--- config.mk ---
export PLATFORM = asap7
export DESIGN_NAME = uart_tx_arbiter_flat
export DESIGN_NICKNAME = d
export VERILOG_FILES = /design/src/rtl/uart_tx_arbiter_if.sv /design/src/rtl/uart_tx_arbiter.sv /design/src/flat_wrapper.sv
export SDC_FILE = /design/constraint.sdc
export NUM_CORES = 1
export LEC_CHECK = 0
export BUFFER_PORTS_ARGS = -buffer_cell BUFx3_ASAP7_75t_R
export CAP_MARGIN = 30
export CORE_AREA = 3 3 10.4 12
export CORNER = BC
export DETAILED_ROUTE_END_ITERATION = 8
export DIE_AREA = 0 0 13.4 15
export PLACE_DENSITY = 0.69
export SYNTH_ARGS = -nofsm -noshare
export SYNTH_HDL_FRONTEND = slang
export SYNTH_SLANG_ARGS = --single-unit
--- constraint.sdc ---
# times in ps, capacitances in fF
create_clock -name ipClk -period 230 [get_ports ipClk]
set_input_delay 11.5 -clock ipClk [delete_from_list [all_inputs] [get_ports ipClk]]
set_output_delay 11.5 -clock ipClk [all_outputs]
set_load 0.5 [all_outputs]
--- src/rtl/uart_tx_arbiter_if.sv ---
// Requester and UART-side signals of the shared UART transmit arbiter.
// slave is the arbiter's view; master is the view of whoever drives the requesters and the UART.
interface uart_tx_arbiter_if #(
  parameter int N   = 4,
  parameter int CHW = 2
);
  logic [8*N-1:0] ipData;
  logic [N-1:0]   ipValid;
  logic [N-1:0]   ipLast;
  logic [N-1:0]   opReady;
  logic [7:0]     opTxData;
  logic           opTxSend;
  logic           ipTxBusy;
  logic [CHW-1:0] opGrant;
  logic           opLocked;
  logic           opTimeout;

  modport slave (
    input  ipData, ipValid, ipLast, ipTxBusy,
    output opReady, opTxData, opTxSend, opGrant, opLocked, opTimeout
  );

  modport master (
    output ipData, ipValid, ipLast, ipTxBusy,
    input  opReady, opTxData, opTxSend, opGrant, opLocked, opTimeout
  );
endinterface

--- src/rtl/uart_tx_arbiter.sv ---
// Shares one UART transmitter between N byte-stream requesters, granting it per message
// in round-robin order, with a lock timeout that frees the UART from a stalled requester.
module uart_tx_arbiter #(
  parameter int N       = 4,
  parameter int CHW     = 2,
  parameter int TIMEOUT = 1024
) (
  input  logic             ipClk,
  input  logic             ipnReset,
  uart_tx_arbiter_if.slave bus
);

  localparam int              CNTW      = (TIMEOUT > 1) ? $clog2(TIMEOUT) : 1;
  localparam logic [CNTW-1:0] CNT_LAST  = CNTW'((TIMEOUT > 0) ? TIMEOUT - 1 : 0);
  localparam logic [CHW-1:0]  LAST_INIT = CHW'(N - 1);

  typedef enum logic [1:0] {
    IDLE = 2'd0,
    SEND = 2'd1,
    WAIT = 2'd2
  } stateT;

  // Scan order is (after+1) .. (after+N) mod N; walking it backwards lets the
  // earliest valid channel in that order overwrite any later one.
  function automatic logic [CHW-1:0] nextWinner(input logic [N-1:0] valid,
                                                input logic [CHW-1:0] after);
    logic [CHW-1:0] winner;
    logic [N-1:0]   rot;
    int             idx;
    winner = after;
    for (int k = N; k >= 1; k--) begin
      idx = (int'(after) + k) % N;
      rot = valid >> idx;
      if (rot[0]) winner = CHW'(idx);
    end
    return winner;
  endfunction

  stateT           state, stateNext;
  logic [7:0]      txData, txDataNext;
  logic            txSend, txSendNext;
  logic            locked, lockedNext;
  logic [CHW-1:0]  grant, grantNext;
  logic [CHW-1:0]  last, lastNext;
  logic [CNTW-1:0] toCnt, toCntNext;
  logic            toPulse, toPulseNext;

  logic            readyAll;
  logic            grantValid;
  logic            grantLast;
  logic [7:0]      grantByte;
  logic            accept;

  assign grantValid = bus.ipValid[grant];
  assign grantLast  = bus.ipLast[grant];
  assign grantByte  = bus.ipData[{grant, 3'b000} +: 8];

  // Only the locked channel may hand over a byte, and only while the UART is free.
  assign readyAll = (state == IDLE) && locked && !bus.ipTxBusy;
  assign accept   = readyAll && grantValid;

  assign bus.opReady   = readyAll ? (N'(1) << grant) : '0;
  assign bus.opTxData  = txData;
  assign bus.opTxSend  = txSend;
  assign bus.opGrant   = grant;
  assign bus.opLocked  = locked;
  assign bus.opTimeout = toPulse;

  always_comb begin
    // NOTE: every variable written here gets a default first, so no path through
    // the case can leave one unassigned and infer a latch.
    stateNext   = state;
    txDataNext  = txData;
    txSendNext  = txSend;
    lockedNext  = locked;
    grantNext   = grant;
    lastNext    = last;
    toCntNext   = toCnt;
    toPulseNext = 1'b0;

    unique case (state)
      IDLE: begin
        if (locked) begin
          if (accept) begin
            txDataNext = grantByte;
            txSendNext = 1'b1;
            stateNext  = SEND;
            toCntNext  = '0;
            if (grantLast) begin
              lockedNext = 1'b0;
              lastNext   = grant;
            end
          end else if ((TIMEOUT > 0) && !grantValid) begin
            // A byte arriving on the expiry cycle is accepted above instead.
            if (toCnt == CNT_LAST) begin
              lockedNext  = 1'b0;
              lastNext    = grant;
              toPulseNext = 1'b1;
              toCntNext   = '0;
            end else if (toCnt != '1) begin
              toCntNext = toCnt + 1'b1;
            end
          end
        end else if (!bus.ipTxBusy && (|bus.ipValid)) begin
          grantNext  = nextWinner(bus.ipValid, last);
          lockedNext = 1'b1;
        end
      end

      SEND: begin
        if (bus.ipTxBusy) begin
          txSendNext = 1'b0;
          stateNext  = WAIT;
        end
      end

      WAIT: begin
        if (!bus.ipTxBusy) stateNext = IDLE;
      end

      default: stateNext = IDLE;
    endcase
  end

  always_ff @(posedge ipClk or negedge ipnReset) begin
    if (!ipnReset) begin
      state   <= IDLE;
      txData  <= '0;
      txSend  <= 1'b0;
      locked  <= 1'b0;
      grant   <= '0;
      last    <= LAST_INIT;
      toCnt   <= '0;
      toPulse <= 1'b0;
    end else begin
      // NOTE: non-blocking updates make every register read the pre-edge values
      // computed above, independent of statement order.
      state   <= stateNext;
      txData  <= txDataNext;
      txSend  <= txSendNext;
      locked  <= lockedNext;
      grant   <= grantNext;
      last    <= lastNext;
      toCnt   <= toCntNext;
      toPulse <= toPulseNext;
    end
  end

endmodule

--- src/flat_wrapper.sv ---
// flat-port wrapper written by rule: the top's interface ports become plain ports
module uart_tx_arbiter_flat 
#(
  parameter int N       = 4,
  parameter int CHW     = 2,
  parameter int TIMEOUT = 1024
)
  (ipClk, ipnReset, bus_ipData, bus_ipValid, bus_ipLast, bus_ipTxBusy, bus_opReady, bus_opTxData, bus_opTxSend, bus_opGrant, bus_opLocked, bus_opTimeout);
  uart_tx_arbiter_if #(.N(N), .CHW(CHW)) bus_i ();
  input  logic ipClk;
  input  logic ipnReset;
  input wire logic [$bits(bus_i.ipData)-1:0] bus_ipData;
  input wire logic [$bits(bus_i.ipValid)-1:0] bus_ipValid;
  input wire logic [$bits(bus_i.ipLast)-1:0] bus_ipLast;
  input wire logic [$bits(bus_i.ipTxBusy)-1:0] bus_ipTxBusy;
  output wire logic [$bits(bus_i.opReady)-1:0] bus_opReady;
  output wire logic [$bits(bus_i.opTxData)-1:0] bus_opTxData;
  output wire logic [$bits(bus_i.opTxSend)-1:0] bus_opTxSend;
  output wire logic [$bits(bus_i.opGrant)-1:0] bus_opGrant;
  output wire logic [$bits(bus_i.opLocked)-1:0] bus_opLocked;
  output wire logic [$bits(bus_i.opTimeout)-1:0] bus_opTimeout;
  assign bus_i.ipData = bus_ipData;
  assign bus_i.ipValid = bus_ipValid;
  assign bus_i.ipLast = bus_ipLast;
  assign bus_i.ipTxBusy = bus_ipTxBusy;
  assign bus_opReady = bus_i.opReady;
  assign bus_opTxData = bus_i.opTxData;
  assign bus_opTxSend = bus_i.opTxSend;
  assign bus_opGrant = bus_i.opGrant;
  assign bus_opLocked = bus_i.opLocked;
  assign bus_opTimeout = bus_i.opTimeout;
  uart_tx_arbiter #(.N(N), .CHW(CHW), .TIMEOUT(TIMEOUT)) u_core (.ipClk(ipClk), .ipnReset(ipnReset), .bus(bus_i));
endmodule
# --- Word level (Yosys, flattened, before mapping) ---
# Index checks and enable logic that the tools add are counted.
classes:
  mux: 37
  n_reduce_logical: 20
  multipliers: 0
  eq_ne: 10
  n_div: 0
  magnitude_cmp: 1
  bitwise: 5
  shift: 6
  addsub: 5
op_table:
  columns: ["op", "n"]
  rows:
  - ["4-bit by 32-bit right shift with 1-bit output", 4]
  - ["10-bit 2-to-1 mux", 4]
  - ["32-bit by 6-bit variable part select with 8-bit output", 1]
  - ["2-bit 2-to-1 mux", 12]
  - ["1-bit 2-to-1 mux", 16]
  - ["4-bit AND reduction", 3]
  - ["10-bit by 1-bit adder with 10-bit output, second input constant", 1]
  - ["10-bit == test, second input constant", 1]
  - ["10-bit inequality test, second input constant", 1]
  - ["2-bit OR reduction", 4]
  - ["2-bit by 1-bit inequality test with 1-bit output, second input constant", 3]
  - ["2-bit inequality test, second input constant", 3]
  - ["2-bit case mux with 3 select lines", 1]
  - ["3-bit AND reduction", 2]
  - ["5-bit AND reduction", 1]
  - ["2-bit by 1-bit adder with 2-bit output, second input constant", 2]
  - ["2-bit adder, second input constant", 2]
  - ["1-bit bitwise AND, first input constant", 4]
  - ["1-bit binary-select mux with 2-bit select", 2]
  - ["1-bit logical AND", 4]
  - ["4-bit 2-to-1 mux", 1]
  - ["2-bit nonzero test", 2]
  - ["4-bit OR reduction", 1]
  - ["1-bit by 2-bit << shifter with 4-bit output, first input constant", 1]
  - ["8 further kinds", 8]
word_totals:
  ff_bits: 27
  mem_count: 0
  out_inout_bits: 17
  in_bits: 43
  word_cells: 92
  romBits: 0
  ram_bits: 0
  latchBits: 0

# --- Longest topological paths before layout ---
# Gate-level depths: netlist of the first run.
logic_depth:
  depth_word: 8
  ltp_mapped: 7

# --- Worst setup path after synthesis of the first run ---
# Ideal clock, no wire load.
synth_path:
  kind: "register -> register"
  startpoint: "register u_core.toCnt[1]"
  endpoint: "register u_core.toCnt[7]"
  setup_time_ps: 15.4
  slack_ps: 33.9
  stages_incl_launch_ff: 6
  n_path_buf: 0
  required_ps: 214.6
  t_arrival_ps: 180.8
  path_cell_list: "DFFASRHQNx1 > OR3x2 > OR4x2 > OR4x2 > AO21x1 > OAI21x1"
synth_via:
  elab_chain_cells: 5
  elab_cells_between_ends: 9
  cone_classes: "add/sub: 1; eq/ne: 2; mux: 4; reduce/logical: 2"
synth_rtl:
  columns: ["element", "line", "text"]
  rows:
  - ["start: declaration", "uart_tx_arbiter.sv:45", "logic [CNTW-1:0] toCnt, toCntNext;"]
  - ["start signal: assignment", "uart_tx_arbiter.sv:144", "toCnt <= toCntNext;"]
  - ["10-bit by 1-bit adder with 10-bit output", "uart_tx_arbiter.sv:101", "toCntNext = toCnt + 1'b1;"]
  - ["10-bit 2-to-1 mux", "uart_tx_arbiter.sv:100", "end else if (toCnt != '1) begin"]
  - ["10-bit 2-to-1 mux", "uart_tx_arbiter.sv:95", "if (toCnt == CNT_LAST) begin"]
  - ["10-bit 2-to-1 mux", "uart_tx_arbiter.sv:93", "end else if ((TIMEOUT > 0) && !grantValid) begin"]
  - ["10-bit 2-to-1 mux", "uart_tx_arbiter.sv:84", "if (accept) begin"]
# Several ways; a longest one is shown, not always the timed one. The select of a mux whose other input is x is not followed.
# A chain may end at the register's enable or synchronous reset.

# --- Worst setup path after layout of the first run ---
layout_path:
  startpoint: "register u_core.state[1]"
  endpoint: "output bus_opReady[3]"
layout_via:
  elab_chain_cells: 4
layout_rtl:
  columns: ["element", "line", "text"]
  rows:
  - ["start: declaration", "uart_tx_arbiter.sv:39", "stateT state, stateNext;"]
  - ["start signal: assignment", "uart_tx_arbiter.sv:138", "state <= stateNext;"]
  - ["2-bit logical NOT", "uart_tx_arbiter.sv:59", "assign readyAll = (state == IDLE) && locked && !bus.ipTxBusy;"]
  - ["1-bit logical AND (2 in series)", "uart_tx_arbiter.sv:59", null]
  - ["4-bit 2-to-1 mux", "uart_tx_arbiter.sv:62", "assign bus.opReady = readyAll ? (N'(1) << grant) : '0;"]
  - ["end: declaration", "flat_wrapper.sv:16", "output wire logic [$bits(bus_i.opReady)-1:0] bus_opReady;"]
# No other way between the ends.

==> results.yml, run 1 <==
outcome:
  status: "complete, no violations"
sta:
  layout_worst_path_cycle_share_pct: 89.2
  fin_crit_ps: 205
  finalSetupTns_ps: 0
  finalMaxSlewViolations: 0
  worst_pin_slew_ps: 90.9
  slew-limit-headroom_pct: 71.6
  hold_viol: 0
  setup_slack_ps: 24.9
  finalSetupViolations: 0
  fmax_mhz: 4880
  skew_ps: 3.42
  rsz0062_at_grt: "no"
route:
  drc: 0
  wl_m4_um: 126
  ant_nets: 0
  vias: 2264
  detail_route.wl_per_cell_um: 1.90
  drtIter0Drc: 80
  wl_um: 701
  wirelength_m2_um: 219
  drt_first_pass_iters: 4
  viasPerCell: 6.14
  wl_m3_um: 297
cells_and_area:
  fillers: 382
  seq_area_um2: 10.2
  areaGrowthSynthToFinish_pct: 29.7
  final_cell_mix: "BUFx3 (68), AO21x1 (31), DFFASRHQNx1 (27), TIEHIx1 (27), INVx1 (24)"
  drive_above_1_share_pct: 44.3
  multi_input_area_um2: 15.5
  final_common_cell: "BUFx3"
  diodes: 0
  num-nets-final: 349
global_routing:
  grt_max_degree: 28
  grt_pass1_wl_mm: 1.09
  first_global_vias: 2130
  gr-total-overflow: 0
  track_usage_pct: 4.21
floorplanning:
  rows: 32
  die_w_um: 13.4
  core-area_um2: 63.5
  die_h_um: 15
  io_pins: 60
  start_util_pct: 44.5
  die_area_um2: 201
synth:
  synthCells: 218
  synthSimpleGateAreaFrac_pct: 23.0
  synth_area_um2: 28.2
  yosys.area_share.xor_xnor_pct: 1.19
  ys_ff_latch: 27
  postSynthAreaPerCell_um2: 0.129
  synth-compound-area-share_pct: 30.9
  synth_comb_area_leader: "compound AO/OA/AOI/OAI gates"
  synth_cell_types: 36
  synth_fa_ha_area_share_pct: 0
  ys_seq_area_share_pct: 36.3
  yosysWarningCount: 1
worst_setup_path:
  rrSetupSlack_ps: 25
  worstPathRequired_ps: 219
  start_kind: "flip-flop"
  cp_data_arrival_time_ps: 194
  critPathKind: "flip-flop to output port"
  path_max_fanout: 7
  cp-end-kind: "output port"
cts:
  cts_setup_buffers: 0
  cts.sinks: 27
  cts_resized: 0
  insertion_delay_ps: 38
  clock_path_buffers: 2
  cts_root_buffer: "BUFx2"
  tritoncts: "built"
  clk_pin_slew_ps: 34
  h-tree-depth: 1
  ctsHoldBuffers: 3
  cts-buffers-inserted: 3
pwr:
  vdd_ir_drop_max_v: 0.00689
  leakage_nw: 19.4
  p_per_area_nw_per_um2: 32900
place:
  place_ws_ps: 27.6
  portBuffers: 59
  gp_congestion: 0.523
  dp_hpwl_um: 592
job:
  maxCapViolCount: 0
worst_hold_path:
  hold_path.class: "primary input to flip-flop"
cell usage after synthesis, drive strengths merged:
cell | n | area, µm²
AO21 | 31 | 2.71
DFFASRHQN | 27 | 10.2
INV | 26 | 1.17
AND2 | 23 | 2.01
BUF | 14 | 1.24
OA211 | 11 | 1.28
OAI21 | 10 | 1.17
OR3 | 10 | 0.933
AND3 | 9 | 0.787
OR2 | 9 | 0.787
OR4 | 8 | 0.846
NOR2 | 6 | 0.525
OA21 | 6 | 0.612
AOI21 | 5 | 0.583
NAND2 | 3 | 0.262
AO211 | 2 | 0.467
AO221 | 2 | 0.292
AO32 | 2 | 0.233
AOI211 | 2 | 0.350
OAI22 | 2 | 0.292
AND4 | 1 | 0.102
AND5 | 1 | 0.117
AO22 | 1 | 0.131
AO31 | 1 | 0.233
AOI22 | 1 | 0.146
OA31 | 1 | 0.219
OR5 | 1 | 0.117
TIEHI | 1 | 0.0437
XNOR2 | 1 | 0.175
XOR2 | 1 | 0.160
flip-flops by register name, indices dropped and copies added, names as in the netlist:
signal                count
u_core.bus.opTimeout      1
u_core.bus.opTxSend       1
u_core.bus.opLocked       1
u_core.last               2
u_core.toCnt             10
u_core.bus.opGrant        2
u_core.state              2
u_core.bus.opTxData       8
cells by family after synthesis:
group           count (synthesis)
compound gates                 77
simple gates                   71
buf+inv                        40
flops                          27
xor+xnor                        2
other cells                     1
cell type report:
class	count	area share [%]
Tie cell	27	3.23
Multi-Input combinational cell	150	42.5
Inverter	26	3.19
Clock buffer	4	1.23
Tap cell	64	5.10
Sequential cell	27	28.0
Timing Repair Buffer	71	16.8
path summary, 6_finish.rpt:
| kind | startpoint | endpoint | depth (start not counted) |
|---|---|---|---|
| min in group asynchronous | ipnReset | u_core.toCnt[0]$_DFFE_PN0P_ | 3 |
| min reg2reg | u_core.bus.opTxSend$_DFFE_PN0P_ | u_core.bus.opTxSend$_DFFE_PN0P_ | 1 |
| max | u_core.state[1]$_DFFE_PN0P_ | bus_opReady[3] | 5 |
| max in group asynchronous | ipnReset | u_core.last[1]$_DFFE_PN1P_ | 3 |
| min | bus_ipTxBusy | u_core.state[1]$_DFFE_PN0P_ | 3 |
| max reg2reg | u_core.bus.opGrant[1]$_DFFE_PN0P_ | u_core.last[1]$_DFFE_PN1P_ | 5 |
through the flow:
| stage | utilization [%] | cell area (µm²) | hold WS, ps | cells | total power, W |
|---|---|---|---|---|---|
| after global routing | 57.7 | 36.6 | 1.08 | 369 | 0.00126 |
| after floorplan | - | 29.4 | -14.3 | 244 | 0.000974 |
| after CTS | 57.7 | 36.6 | 1.24 | 369 | 0.00121 |
| after global placement | 56.6 | 35.9 | 20.2 | 362 | 0.00111 |
| after detailed placement | 56.6 | 35.9 | 19.8 | 362 | 0.00111 |
| final | 57.7 | 36.6 | 2.62 | 369 | 0.00120 |
routing by layer:
metal / share of wire, % / vias to the layer above / GRT usage, %
M7: 0 / - / 0
M6: 0 / 0 / 0
M5: 8.3 / 0 / 2.41
M4: 18 / 46 / 3.45
M3: 42 / 146 / 7.14
M2: 31 / 1165 / 7.96
M1: - / 907 / -
power by group:
part | internal [W] | switching [W]
clock | 0.0000477 | 0.0000535
sequential | 0.000273 | 0.0000732
combinational | 0.000392 | 0.000364
total | 0.000713 | 0.000490
critical path, cell delays in order, from the launching register on:
cell and delay (ps):
DFFASRHQNx1 60, NAND2x1 18, OR2x2 29, OR4x1 28
INVx1 7, BUFx3 12
No activity file was read; power rests on OpenSTA's default activity.
==> run 2: changes to the inputs <==
--- a/config.mk
+++ b/config.mk
@@ -7,11 +7,11 @@
 export LEC_CHECK = 0
 export BUFFER_PORTS_ARGS = -buffer_cell BUFx3_ASAP7_75t_R
 export CAP_MARGIN = 30
-export CORE_AREA = 3 3 10.4 12
+export CORE_AREA = 3 3 10 11.6
 export CORNER = BC
 export DETAILED_ROUTE_END_ITERATION = 8
-export DIE_AREA = 0 0 13.4 15
-export PLACE_DENSITY = 0.69
+export DIE_AREA = 0 0 13 14.6
+export PLACE_DENSITY = 0.75
 export SYNTH_ARGS = -nofsm -noshare
 export SYNTH_HDL_FRONTEND = slang
 export SYNTH_SLANG_ARGS = --single-unit
==> results.yml, run 2 (synthesis gave the netlist of run 1 again) <==
global_routing:
  grtUsagem4_pct: 3.52
  grt-busiest-layer: "M2"
  m3_usage_pct: 7.91
  track_usage_pct: 4.58
  grt_max_degree: 28
  grt_pass1_wl_mm: 1.11
  first_global_vias: 2221
  grt_use_m2_pct: 8.27
  gr-total-overflow: 0
worst_setup_path:
  path_cells: "INVx2 -> AO211x2 -> AND3x1 -> AO221x1 -> OA21x2"
  start_kind: "flip-flop"
  path_buf_inv: 1
  critical_path.top_delay_family: "compound AO/OA/AOI/OAI gates"
  critPathKind: "flip-flop to flip-flop"
  rrSetupSlack_ps: 19
  cp-end-kind: "flip-flop"
  cp_data_arrival_time_ps: 240
  path_max_fanout: 12
  cpPeakStageDelay_ps: 60
  cp_slowest_cell: "DFFASRHQNx1"
  worstPathRequired_ps: 259
place:
  portBuffers: 59
  dp.cells: 358
  dp_hpwl_um: 608
  gp_congestion: 0.507
route:
  drt_first_pass_iters: 4
  viasPerCell: 6.35
  detail_route.wl_per_cell_um: 1.99
  wl_um: 728
  drtIter0Drc: 67
  vias: 2318
  drc: 0
  ant_nets: 0
cts:
  insertion_delay_ps: 39
  cts_root_buffer: "BUFx2"
  clock_path_buffers: 2
  cts.sinks: 27
  tritoncts: "built"
  clk_pin_slew_ps: 34
  h-tree-depth: 1
  cts-buffers-inserted: 3
sta:
  fmax_mhz: 4750
  rsz0062_at_grt: "no"
  fin_crit_ps: 211
  worst_pin_slew_ps: 87.4
  finalSetupTns_ps: 0
  layout_worst_path_cycle_share_pct: 91.6
  finalSetupViolations: 0
  hold_viol: 0
  slew-limit-headroom_pct: 72.7
  holdWs_ps: 1.11
  finalMaxSlewViolations: 0
  skew_ps: 4.11
job:
  maxCapViolCount: 0
cells_and_area:
  top_register: "u_core.toCnt"
  final_cell_mix: "BUFx3 (68), AO21x1 (31), DFFASRHQNx1 (27), TIEHIx1 (27), INVx1 (24)"
  fin_cells: 365
  largest_reg_flops: 10
  drive_above_1_share_pct: 44.3
  diodes: 0
  areaGrowthSynthToFinish_pct: 29.3
  final_common_cell: "BUFx3"
  num-nets-final: 349
pwr:
  vdd_ir_drop_max_v: 0.00734
  leakage_nw: 19.4
  p_per_area_nw_per_um2: 33100
floorplanning:
  io_pins: 60
  rows: 30
  start_util_pct: 50.0
  core-area_um2: 56.4
  die_area_um2: 190
  die_w_um: 13
  die_h_um: 14.6
outcome:
  status: "complete, no violations"
worst_hold_path:
  hold_path.class: "primary input to flip-flop"
[run 2: timing repair]
action	in CTS	in global routing
gates resized for setup	0	0
hold endpoints to repair	29	0
setup buffers	0	0
hold buffers	3	0
[run 2: layout make-up]
cell class	count	area, µm²
Tie cell	27	1.18
Fill cell	348	19.9
Sequential cell	27	10.2
Clock buffer	4	0.452
Multi-Input combinational cell	150	15.5
Timing Repair Buffer	71	6.17
Tap cell	60	1.75
Inverter	26	1.17
[run 2: worst register-to-register path, stage delays in order (launching register included)]
cell	delay [ps]
DFFASRHQNx1	60
INVx2	20
AO211x2	30
AND3x1	42
AO221x1	34
OA21x2	16
[run 2: metal layers]
metal  wire (µm)  share of wire (%)  up-vias
M1             -                  -      907
M7             0                  0        -
M3           301                 41      150
M2           226                 31     1206
M4           116                 16       55
M5            83                 11        0
M6             0                  0        0
[run 2: power by group]
group,internal (W),switching (W),total (W),leakage (nW)
clock,0.0000477,0.0000544,0.000102,0.359
sequential,0.000273,0.0000709,0.000344,3.05
combinational,0.000392,0.000369,0.000761,16.0
total,0.000713,0.000494,0.00121,19.4
[run 2: path summary, 6_finish.rpt]
kind                                                   start                              end  cells after the start
max                        u_core.bus.opGrant[1]$_DFFE_PN0P_       u_core.last[1]$_DFFE_PN1P_                      5
min                                             bus_ipTxBusy      u_core.state[1]$_DFFE_PN0P_                      3
max reg2reg                u_core.bus.opGrant[1]$_DFFE_PN0P_       u_core.last[1]$_DFFE_PN1P_                      5
max in group asynchronous                           ipnReset       u_core.last[1]$_DFFE_PN1P_                      3
min reg2reg                  u_core.bus.opTxSend$_DFFE_PN0P_  u_core.bus.opTxSend$_DFFE_PN0P_                      1
min in group asynchronous                           ipnReset      u_core.toCnt[9]$_DFFE_PN0P_                      3
[run 2: stage by stage]
| stage | util [%] | instance area, µm² | worst slack [ps] | total power (W) |
|---|---|---|---|---|
| 2_1_floorplan | - | 29.4 | 33.9 | 0.000974 |
| 3_3_place_gp | 63.5 | 35.8 | 26.0 | 0.00111 |
| 3_5_place_dp | 63.5 | 35.8 | 23.7 | 0.00111 |
| 4_1_cts | 64.7 | 36.5 | 21.2 | 0.00121 |
| 5_1_grt | 64.7 | 36.5 | 15.1 | 0.00126 |
| 6_report | 64.7 | 36.5 | 19.4 | 0.00121 |
